===== src/rtl/lms_pkg.sv =====
// Shared widths, FSM encoding and saturation helper
// for the LMS coefficient-update stage.
package lms_pkg;

    localparam int LMS_TAPS  = 8;
    localparam int LMS_DW    = 16;
    localparam int LMS_CW    = 16;
    localparam int LMS_SHIFT = 20;
    localparam int LMS_SW    = 2 * LMS_DW + 1;

    typedef enum logic [1:0] {
        S_IDLE,
        S_MUL,
        S_ACC,
        S_DONE
    } lms_state_e;

    // In range when every bit above the CW sign bit matches it
    function automatic logic signed [LMS_CW-1:0] sat_cw(
        input logic signed [LMS_SW-1:0] v
    );
        logic signed [LMS_CW-1:0] r;
        if (&v[LMS_SW-1:LMS_CW-1] || ~|v[LMS_SW-1:LMS_CW-1])
            r = v[LMS_CW-1:0];
        else if (v[LMS_SW-1])
            r = {1'b1, {(LMS_CW-1){1'b0}}};
        else
            r = {1'b0, {(LMS_CW-1){1'b1}}};
        return r;
    endfunction

endpackage


===== src/rtl/lms_coef_update_if.sv =====
// Sample strobe in, coefficient vector and status out
// for the LMS coefficient-update stage.
interface lms_coef_update_if
    import lms_pkg::*;
#(
    parameter int TAPS = LMS_TAPS,
    parameter int DW   = LMS_DW,
    parameter int CW   = LMS_CW
);

    logic                   sample_valid_i;
    logic signed [DW-1:0]   x_i;
    logic signed [DW-1:0]   error_i;
    logic [TAPS*CW-1:0]     coef_o;
    logic                   coef_valid_o;
    logic                   busy_o;
    logic                   overrun_o;

    modport master (
        output sample_valid_i, x_i, error_i,
        input  coef_o, coef_valid_o, busy_o, overrun_o
    );

    modport slave (
        input  sample_valid_i, x_i, error_i,
        output coef_o, coef_valid_o, busy_o, overrun_o
    );

endinterface


===== src/rtl/lms_sat_acc.sv =====
// One-tap weight step: floor-shift the product, add,
// and clamp to the coefficient range.
module lms_sat_acc
    import lms_pkg::*;
#(
    parameter int DW    = LMS_DW,
    parameter int CW    = LMS_CW,
    parameter int SHIFT = LMS_SHIFT
) (
    input  logic signed [CW-1:0]   w_i,
    input  logic signed [2*DW-1:0] prod_i,
    output logic signed [CW-1:0]   w_o
);

    localparam int SW = 2 * DW + 1;

    logic signed [2*DW-1:0] step;
    logic signed [SW-1:0]   sum;

    assign step = prod_i >>> SHIFT;
    assign sum  = {step[2*DW-1], step}
                + {{(SW-CW){w_i[CW-1]}}, w_i};
    assign w_o  = sat_cw(sum);

endmodule


===== src/rtl/lms_coef_update.sv =====
// LMS coefficient update: serial w[k] += mu*e*x[k]
// through one shared multiplier, two cycles per tap.
module lms_coef_update
    import lms_pkg::*;
#(
    parameter int TAPS  = LMS_TAPS,
    parameter int DW    = LMS_DW,
    parameter int CW    = LMS_CW,
    parameter int SHIFT = LMS_SHIFT
) (
    input  logic         clk_i,
    input  logic         rst_n_i,
    lms_coef_update_if.slave bus
);

    localparam int KW = (TAPS > 1) ? $clog2(TAPS) : 1;

    lms_state_e             state_q;
    lms_state_e             state_d;
    logic signed [DW-1:0]   x_q [TAPS];
    logic signed [CW-1:0]   w_q [TAPS];
    logic signed [DW-1:0]   e_q;
    logic signed [2*DW-1:0] prod_q;
    logic [KW-1:0]          k_q;
    logic                   overrun_q;
    logic signed [CW-1:0]   w_new;
    logic                   accept;
    logic                   last;

    assign accept = (state_q == S_IDLE) && bus.sample_valid_i;
    assign last   = (k_q == KW'(TAPS - 1));

    lms_sat_acc #(
        .DW    (DW),
        .CW    (CW),
        .SHIFT (SHIFT)
    ) u_sat_acc (
        .w_i    (w_q[k_q]),
        .prod_i (prod_q),
        .w_o    (w_new)
    );

    always_comb begin
        state_d = state_q;
        unique case (state_q)
            S_IDLE: if (bus.sample_valid_i) state_d = S_MUL;
            S_MUL:  state_d = S_ACC;
            S_ACC:  state_d = last ? S_DONE : S_MUL;
            S_DONE: state_d = S_IDLE;
            default: state_d = S_IDLE;
        endcase
    end

    // Reset discards any partial update rather than restoring
    always_ff @(posedge clk_i) begin
        if (!rst_n_i) begin
            state_q   <= S_IDLE;
            e_q       <= '0;
            prod_q    <= '0;
            k_q       <= '0;
            overrun_q <= 1'b0;
            for (int i = 0; i < TAPS; i++) begin
                x_q[i] <= '0;
                w_q[i] <= '0;
            end
        end else begin
            state_q <= state_d;
            if (bus.sample_valid_i && state_q != S_IDLE)
                overrun_q <= 1'b1;
            if (accept) begin
                x_q[0] <= bus.x_i;
                for (int i = 1; i < TAPS; i++)
                    x_q[i] <= x_q[i-1];
                e_q <= bus.error_i;
                k_q <= '0;
            end
            if (state_q == S_MUL)
                prod_q <= (2*DW)'(e_q) * (2*DW)'(x_q[k_q]);
            if (state_q == S_ACC) begin
                w_q[k_q] <= w_new;
                if (!last)
                    k_q <= k_q + KW'(1);
            end
        end
    end

    always_comb begin
        bus.coef_o = '0;
        for (int i = 0; i < TAPS; i++)
            bus.coef_o[i*CW +: CW] = w_q[i];
    end

    assign bus.coef_valid_o = (state_q == S_DONE);
    assign bus.busy_o       = (state_q != S_IDLE);
    assign bus.overrun_o    = overrun_q;

endmodule


===== src/flat_wrapper.sv =====
// flat-port wrapper written by rule: the top's interface ports become plain ports
module lms_coef_update_flat import lms_pkg::*;
#(
    parameter int TAPS  = LMS_TAPS,
    parameter int DW    = LMS_DW,
    parameter int CW    = LMS_CW,
    parameter int SHIFT = LMS_SHIFT
)
  (clk_i, rst_n_i, bus_sample_valid_i, bus_x_i, bus_error_i, bus_coef_o, bus_coef_valid_o, bus_busy_o, bus_overrun_o);
  lms_coef_update_if #(.TAPS(TAPS), .DW(DW), .CW(CW)) bus_i ();
  input  logic clk_i;
  input  logic rst_n_i;
  input wire logic [$bits(bus_i.sample_valid_i)-1:0] bus_sample_valid_i;
  input wire logic [$bits(bus_i.x_i)-1:0] bus_x_i;
  input wire logic [$bits(bus_i.error_i)-1:0] bus_error_i;
  output wire logic [$bits(bus_i.coef_o)-1:0] bus_coef_o;
  output wire logic [$bits(bus_i.coef_valid_o)-1:0] bus_coef_valid_o;
  output wire logic [$bits(bus_i.busy_o)-1:0] bus_busy_o;
  output wire logic [$bits(bus_i.overrun_o)-1:0] bus_overrun_o;
  assign bus_i.sample_valid_i = bus_sample_valid_i;
  assign bus_i.x_i = bus_x_i;
  assign bus_i.error_i = bus_error_i;
  assign bus_coef_o = bus_i.coef_o;
  assign bus_coef_valid_o = bus_i.coef_valid_o;
  assign bus_busy_o = bus_i.busy_o;
  assign bus_overrun_o = bus_i.overrun_o;
  lms_coef_update #(.TAPS(TAPS), .DW(DW), .CW(CW), .SHIFT(SHIFT)) u_core (.clk_i(clk_i), .rst_n_i(rst_n_i), .bus(bus_i));
endmodule

===== config.mk =====
export PLATFORM = asap7
export DESIGN_NAME = lms_coef_update_flat
export DESIGN_NICKNAME = d
export VERILOG_FILES = /design/src/rtl/lms_pkg.sv /design/src/rtl/lms_coef_update_if.sv /design/src/rtl/lms_sat_acc.sv /design/src/rtl/lms_coef_update.sv /design/src/flat_wrapper.sv
export SDC_FILE = /design/constraint.sdc
export NUM_CORES = 1
export LEC_CHECK = 0
export BUFFER_PORTS_ARGS = -buffer_cell BUFx2_ASAP7_75t_R
export CORE_MARGIN = 1
export CORE_UTILIZATION = 57
export CORNER = BC
export CTS_CLUSTER_SIZE = 16
export DETAILED_ROUTE_END_ITERATION = 16
export PLACE_DENSITY = 0.8
export SYNTH_ARGS = -nofsm -noshare
export SYNTH_HDL_FRONTEND = slang
export SYNTH_HIERARCHICAL = 1
export SYNTH_MINIMUM_KEEP_SIZE = 0
export SYNTH_SLANG_ARGS = --single-unit

===== constraint.sdc =====
# times in ps, capacitances in fF
create_clock -name clk_i -period 870 [get_ports clk_i]
set_input_delay 174 -clock clk_i [delete_from_list [all_inputs] [get_ports clk_i]]
set_output_delay 174 -clock clk_i [all_outputs]
set_load 0.5 [all_outputs]

==> results of run 1 <==
-- per-layer routing --
metal	GRT usage	vias up	share of wire
M1	-	9432	-
M2	0.281	14400	0.31
M3	0.290	2022	0.54
M4	0.0246	237	0.12
M5	0.0269	2	0.035
M6	0	2	0
M7	0	-	0.00013
-- cell usage in the layout, fill, tap and decap left out, drive strengths merged, types with 22 or more instances in the layout --
cell type	instances
FA	230
MAJ	49
INV	586
OA21	64
OR2	76
NOR2	186
DFFHQN	290
OR3	83
AND3	189
AO21	204
BUF	244
NAND2	305
XNOR2	72
OA211	270
XOR2	72
AND2	74
AO32	22
-- cell type report --
cell class,instances,area [um^2]
Clock inverter,1,0.146
Sequential cell,290,84.6
Tap cell,184,5.37
Inverter,585,25.6
Timing Repair Buffer,210,16.7
Fill cell,3091,249
Multi-Input combinational cell,1998,231
Clock buffer,34,7.90
-- where the power goes --
| part | switching, mW | total, mW | internal, mW |
|---|---|---|---|
| clock network | 0.191 | 0.441 | 0.249 |
| registers | 0.0336 | 0.577 | 0.543 |
| logic | 0.625 | 1.14 | 0.519 |
-- path summary, 6_finish.rpt --
path	from	to	slack, ps	cells after the start
setup / recovery	u_core/k_q[1]	u_core/prod_q[30]	31	29
hold / removal	u_core/w_q[7][13]	u_core/w_q[7][13]	47	2
setup reg to reg	u_core/k_q[1]	u_core/prod_q[30]	31	29
hold reg to reg	u_core/w_q[7][13]	u_core/w_q[7][13]	47	2
-- tightest hold or removal path: cells and delay by family, from the launching register on --
kind | cells | cell delay [ps]
flip-flops | 1 | 35
buffers and inverters | 1 | 9
AO/OA/AOI/OAI | 1 | 15
-- state kept, by name, indices dropped and copies added (netlist names) --
| register | flops |
|---|---|
| u_core/bus.overrun_o | 1 |
| u_core/e_q | 16 |
| u_core/k_q | 3 |
| u_core/prod_q | 12 |
| u_core/state_q | 2 |
| u_core/w_q | 128 |
| u_core/x_q | 128 |
-- through the flow --
step	util	cells	hold WS, ps	area [um^2]
floorplan	-	3081	44.2	357
global placement	0.584	3257	46.1	362
detailed placement	0.584	3257	46.4	362
CTS	0.597	3294	47.2	370
global route	0.599	3302	48.9	371
finish	0.599	3302	47.1	371
-- what timing repair did --
item | in CTS | in global routing
setup buffers | 2 | 7
endpoints found under the setup margin | 1 | 1
pin swaps | 1 | 4
==> qor.yml, run 1 <==
path_buf_inv: 7
final.setup_skew_ps: 10.8
drt-m2-wl_um: 2480
worst_pin_slew_ps: 265
final.setup.worst_slack_ps: 31.4
min_period_ps: 839
hold_path_class: "reg2reg"
drt_iter0_drc: 776
wl_m4_um: 941
cts.sinks: 290
setup_viol: 0
power.total_mw: 2.16
drt_first_pass_iters: 4
cp_top_family: "adder cells"
p_leak_nw: 271
overflow: 0
hold_viol: 0
fin_crit_sh: 0.964
ys_warn_count: 34
grt_pass1_vias: 24200
cp_common_cell: "FAx1"
io_buffers: 165
path_max_fanout: 90
post-dp-hpwl_um: 6030
cts_root_buffer: "BUFx8"
avgSynthCellArea_um2: 0.116
grt_use_total: 0.129
core_um2: 620
wl_um: 7980
tns_ps: 0
max_freq_mhz: 1190
dieArea_um2: 730
tritoncts: "built"
power_density_nw_per_um2: 5820
m3_length_um: 4270
outcome: "complete, no violations"
cpMaxStageDelayCell: "FAx1"
place_congestion: 0.622
fp.dieH_um: 27.0
route.vias.total: 26100
place_ws_ps: -23.7
syn_nets: 3346
rows: 92
layout-drive-gt1-share: 0.305
ioPinCount: 166
wl_per_cell_um: 2.42
n_antenna_cell: 0
netlist_area_um2: 357
arrival_ps: 899
drcViolationCount: 0
path_clk_slew_ps: 12
start_util: 0.576
path_class: "reg2reg"
grt_pass1_wl_um: 12400
cts_buffer_depth: 3
syn_inst: 3081
maxCapViolCount: 0
drv_slew: 0
nNetsFinal: 3372
ctsHoldBuffers: 0
die_width_um: 27.0
ant_nets: 0
slowest_delay_ps: 60
htree_levels: 1
cts.repair.resized: 0
grt_max_degree: 202
viasPerCell: 7.92
end_kind: "register"
numCtsBuffers: 22
crit_required_ps: 930
area_growth_pct: 4.03
slew_headroom: 0.173
vdd.ir_drop.worst_mv: 2.88
clock_latency_ps: 74
start_kind: "register"
No activity file was read; power rests on OpenSTA's default activity.
==> inputs of run 2 (changes only) <==
--- a/config.mk
+++ b/config.mk
@@ -11,6 +11,7 @@
 export CORNER = BC
 export CTS_CLUSTER_SIZE = 16
 export DETAILED_ROUTE_END_ITERATION = 16
+export GPL_TIMING_DRIVEN = 0
 export PLACE_DENSITY = 0.8
 export SYNTH_ARGS = -nofsm -noshare
 export SYNTH_HDL_FRONTEND = slang
==> run 2 against run 1 <==
Net effect: hold slack better by 0.47 ps; highest routed layer is now M5; via count grew 5.9%; register-to-register slack worse by 9 ps; total power increased by 0.27%; critical path depth up 4.
==> qor.yml, run 2 (synthesis gave the netlist of run 1 again) <==
drt-m2-wl_um: 2780
dieArea_um2: 730
drcViolationCount: 0
most-common-layout-cells: "INVx1 (584), BUFx2 (349), NAND2x1 (300)"
nNetsFinal: 3567
min_to: "u_core/w_q[7][10]"
die_width_um: 27.0
hold_path_startpoint: "u_core/w_q[7][10]"
end_kind: "register"
vdd.ir_drop.worst_mv: 2.63
final_core_util: 0.621
drv_slew: 0
route.vias.total: 27700
arrival_ps: 909
cp_top_family: "adder cells"
drt_iter0_drc: 718
path_buf_inv: 10
rows: 92
place_ws_ps: -80.1
place_congestion: 0.648
fin_crit_sh: 0.975
fp.dieH_um: 27.0
power_density_nw_per_um2: 5630
crit_required_ps: 931
design_area_um2: 385
rr_startpoint: "u_core/k_q[0]"
wl_m4_um: 1240
start_kind: "register"
post_dp_cell_area_um2: 374
path_max_fanout: 10
cts_root_buffer: "BUFx8"
htree_levels: 1
final.setup.worst_slack_ps: 22.0
wl_per_cell_um: 2.55
grt_use_total: 0.144
outcome: "complete, no violations"
tritoncts: "built"
hold-path-cell-count: 2
cp_common_cell: "FAx1"
reg2reg_to: "u_core/prod_q[30]"
grt_pass1_wl_um: 13600
hold_viol: 0
ctsHoldBuffers: 0
drt_first_pass_iters: 4
setup_viol: 0
area_growth_pct: 7.89
cpMaxStageDelayCell: "FAx1"
hold_path_class: "reg2reg"
maxCapViolCount: 0
worst_pin_slew_ps: 111
power.total_mw: 2.17
overflow: 0
clock_latency_ps: 70
ant_nets: 0
final.setup_skew_ps: 7.80
grt_pass1_vias: 25200
min_period_ps: 848
slowest_delay_ps: 50
numCtsBuffers: 22
layout-drive-gt1-share: 0.347
post-dp-hpwl_um: 7270
ioPinCount: 166
path_clk_slew_ps: 11
path_class: "reg2reg"
viasPerCell: 7.94
max_freq_mhz: 1180
core_um2: 620
n_antenna_cell: 0
wl_um: 8890
reg2reg_slack_ps: 22
start_util: 0.576
reg2regPathDepth: 33
cts.sinks: 290
p_leak_nw: 285
layout_commonest_cell: "INVx1"
m3_length_um: 4640
top_regs: "u_core/w_q x128, u_core/x_q x128, u_core/e_q x16"
slew_headroom: 0.654
io_buffers: 165
grt_max_degree: 17
cts_buffer_depth: 3
-- run 2: cell type report --
type                    instances  area (um^2)
plain buffers                 204         15.9
multi-input cells            1999          231
repair buffers                200         15.1
inverters                     585         25.6
fillers                      3086          235
flip-flops and latches        290         84.6
clock inverters                 2        0.233
well taps                     184         5.37
clock buffers                  23         6.94
-- run 2: tightest hold or removal path: stages, from the launching register on --
cell      delay, ps
DFFHQNx1         35
INVx1             9
AO32x1           15
-- run 2: repair_timing --
action	in CTS	in global routing
gates cloned	1	0
setup buffers	15	20
pin swaps	23	18
setup endpoints to repair	3	1
gates resized for setup	13	10
-- run 2: where the power goes --
group | leakage [nW] | internal, mW | switching [mW]
Clock | 7.18 | 0.228 | 0.189
Combinational | 230 | 0.535 | 0.653
Sequential | 47.3 | 0.543 | 0.0196
-- run 2: how the worst max path moves through the flow --
stage               depth (start not counted)           from                 to  slack [ps]
floorplan                                  36  u_core/k_q[0]  u_core/prod_q[30]          12
global placement                           36  u_core/k_q[0]  u_core/prod_q[30]         -71
detailed placement                         36  u_core/k_q[0]  u_core/prod_q[30]         -80
CTS                                        37  u_core/k_q[0]  u_core/prod_q[30]           1
global route                               32  u_core/k_q[0]  u_core/prod_q[30]          -1
finish                                     33  u_core/k_q[0]  u_core/prod_q[30]          22
-- run 2: per-layer routing --
| layer | vias to the layer above | share of wire | GRT usage |
|---|---|---|---|
| M1 | 9815 | - | - |
| M2 | 15300 | 0.31 | 0.320 |
| M3 | 2395 | 0.52 | 0.319 |
| M4 | 218 | 0.14 | 0.0344 |
| M5 | 0 | 0.026 | 0.0220 |
| M6 | 0 | 0 | 0 |
| M7 | - | 0 | 0 |
-- run 2: per-stage QoR --
stage / hold slack (ps) / setup TNS (ps) / instances
after global placement: 46.4 / -112 / 3430
after global routing: 48.6 / -1.08 / 3487
final: 47.5 / 0 / 3487
after detailed placement: 46.7 / -139 / 3430
after floorplan: 44.2 / 0 / 3081
after CTS: 47.1 / 0 / 3469
==> inputs of run 3 (changes only) <==
--- a/config.mk
+++ b/config.mk
@@ -13,6 +13,7 @@
 export DETAILED_ROUTE_END_ITERATION = 16
 export GPL_TIMING_DRIVEN = 0
 export PLACE_DENSITY = 0.8
+export REMOVE_ABC_BUFFERS = 1
 export SYNTH_ARGS = -nofsm -noshare
 export SYNTH_HDL_FRONTEND = slang
 export SYNTH_HIERARCHICAL = 1
==> run 3 against run 2 <==
Net effect: setup slack worse by 14 ps; sequential cell count unchanged; combinational power is essentially flat; critical path depth down 4; sequential share of layout area up 0.54 points; first-iteration DRC count grew 12%; hold slack worse by 1.3 ps; critical path type unchanged; highest routed layer is now M7.
==> qor.yml, run 3 (synthesis gave the netlist of run 1 again) <==
outcome: "complete, no violations"
p_seq_frac: 0.262
nNetsFinal: 3388
top_usage_layer: "M3"
use_m2: 0.290
n_antenna_cell: 0
grt_pass1_wl_um: 12700
start_util: 0.576
cp_common_cell: "INVx1"
fp.dieH_um: 27.0
die_width_um: 27.0
slowest_delay_ps: 61
drt_iter0_drc: 806
combPwrFrac: 0.536
regArea_um2: 84.6
rsz0062_at_grt: "false"
clock_latency_ps: 75
crit_required_ps: 929
cts.sinks: 290
wl_per_cell_um: 2.45
place_congestion: 0.610
layout_commonest_cell: "INVx1"
hold_viol: 0
maxCapViolCount: 0
drcViolationCount: 0
area_growth_pct: 5.40
end_kind: "register"
p_leak_nw: 278
most-common-layout-cells: "INVx1 (579), NAND2x1 (295), DFFHQNx1 (287)"
cts_buffer_depth: 3
ant_nets: 0
p_sw_frac: 0.390
tritoncts: "built"
htree_levels: 1
numCtsBuffers: 22
path_class: "reg2reg"
hold_path_startpoint: "u_core/w_q[7][8]"
fin_crit_sh: 0.991
clkPwrFrac: 0.202
layout-drive-gt1-share: 0.314
arrival_ps: 921
wl_um: 8120
cpMaxStageDelayCell: "DFFHQNx3"
design_area_um2: 376
ioPinCount: 166
ctsHoldBuffers: 0
multiInputGateArea_um2: 232
worst_pin_slew_ps: 246
grt_pass1_vias: 24600
switchingPower_uw: 861
path_max_fanout: 61
overflow: 0
reg2reg_slack_ps: 8
cts_root_buffer: "BUFx8"
io_buffers: 165
path_clk_slew_ps: 12
core_um2: 620
grt_use_total: 0.131
gr-usage-m4: 0.0220
post_dp_cell_area_um2: 362
min_period_ps: 862
max_freq_mhz: 1160
slew_headroom: 0.230
fill_cells: 3015
drv_slew: 0
top_regs: "u_core/w_q x128, u_core/x_q x128, u_core/e_q x16"
power_density_nw_per_um2: 5860
dieArea_um2: 730
drt_first_pass_iters: 4
post-dp-hpwl_um: 5860
p_int_mw: 1.34
vdd.ir_drop.worst_mv: 2.84
crit_path_start: "u_core/k_q[0]"
m3_usage: 0.297
final.setup_skew_ps: 11.6
final_core_util: 0.607
rows: 92
viasPerCell: 7.99
rr_startpoint: "u_core/k_q[0]"
grt_max_degree: 102
route.vias.total: 26500
hold_path_class: "reg2reg"
start_kind: "register"
setup_viol: 0
==> run 3: final timing paths <==
kind                            cells after the start           endpoint
worst max-delay path                               29  u_core/prod_q[30]
worst min-delay path                                2   u_core/w_q[7][8]
worst min register to register                      2   u_core/w_q[7][8]
worst max register to register                     29  u_core/prod_q[30]
==> run 3: critical path, delay by kind of cell, from the launching register on <==
kind | cells | cell delay, ps
buf+inv | 8 | 181
simple gates | 5 | 102
xor+xnor | 3 | 74
compound gates | 7 | 159
fa+ha+maj | 6 | 216
flops | 1 | 61
==> run 3: cell type report <==
cell class	instances	area share
flip-flops and latches	290	0.225
clock inverters	1	0.000853
multi-input cells	2000	0.617
clock buffers	32	0.0212
repair buffers	224	0.0535
well taps	184	0.0143
inverters	585	0.0685
==> run 3: per-stage QoR <==
| step | cells | setup TNS [ps] | total power [mW] | hold slack, ps | setup WS [ps] |
|---|---|---|---|---|---|
| 2_1_floorplan | 2873 | -44460 | 1.61 | 44.2 | -494 |
| 3_3_place_gp | 3222 | -84874 | 1.72 | 44.9 | -750 |
| 3_5_place_dp | 3234 | -4211 | 1.70 | 45.8 | -243 |
| 4_1_cts | 3294 | 0 | 2.19 | 46.2 | 16.1 |
| 5_1_grt | 3316 | 0 | 2.26 | 48.8 | 0.360 |
| 6_report | 3316 | 0 | 2.20 | 46.2 | 8.03 |
==> run 3: power by group through the flow <==
stage,combinational [mW],sequential (mW),clock (mW)
2_1_floorplan,1.02,0.590,0
3_3_place_gp,1.13,0.596,0
3_5_place_dp,1.10,0.592,0
4_1_cts,1.17,0.578,0.443
5_1_grt,1.23,0.579,0.458
6_report,1.18,0.578,0.445
==> run 3: repair_timing <==
item / 4_1_cts / 5_1_grt
pin swaps: 14 / 13
gates resized for setup: 17 / 8
gates cloned: 2 / 0
endpoints found under the setup margin: 124 / 1
setup buffers: 25 / 22
==> run 3: metal layers <==
layer  vias up  wire, um
M7           -         3
M6           2         1
M5           7       213
M4         205       941
M3        2117      4390
M2       14700      2570
M1        9465         -
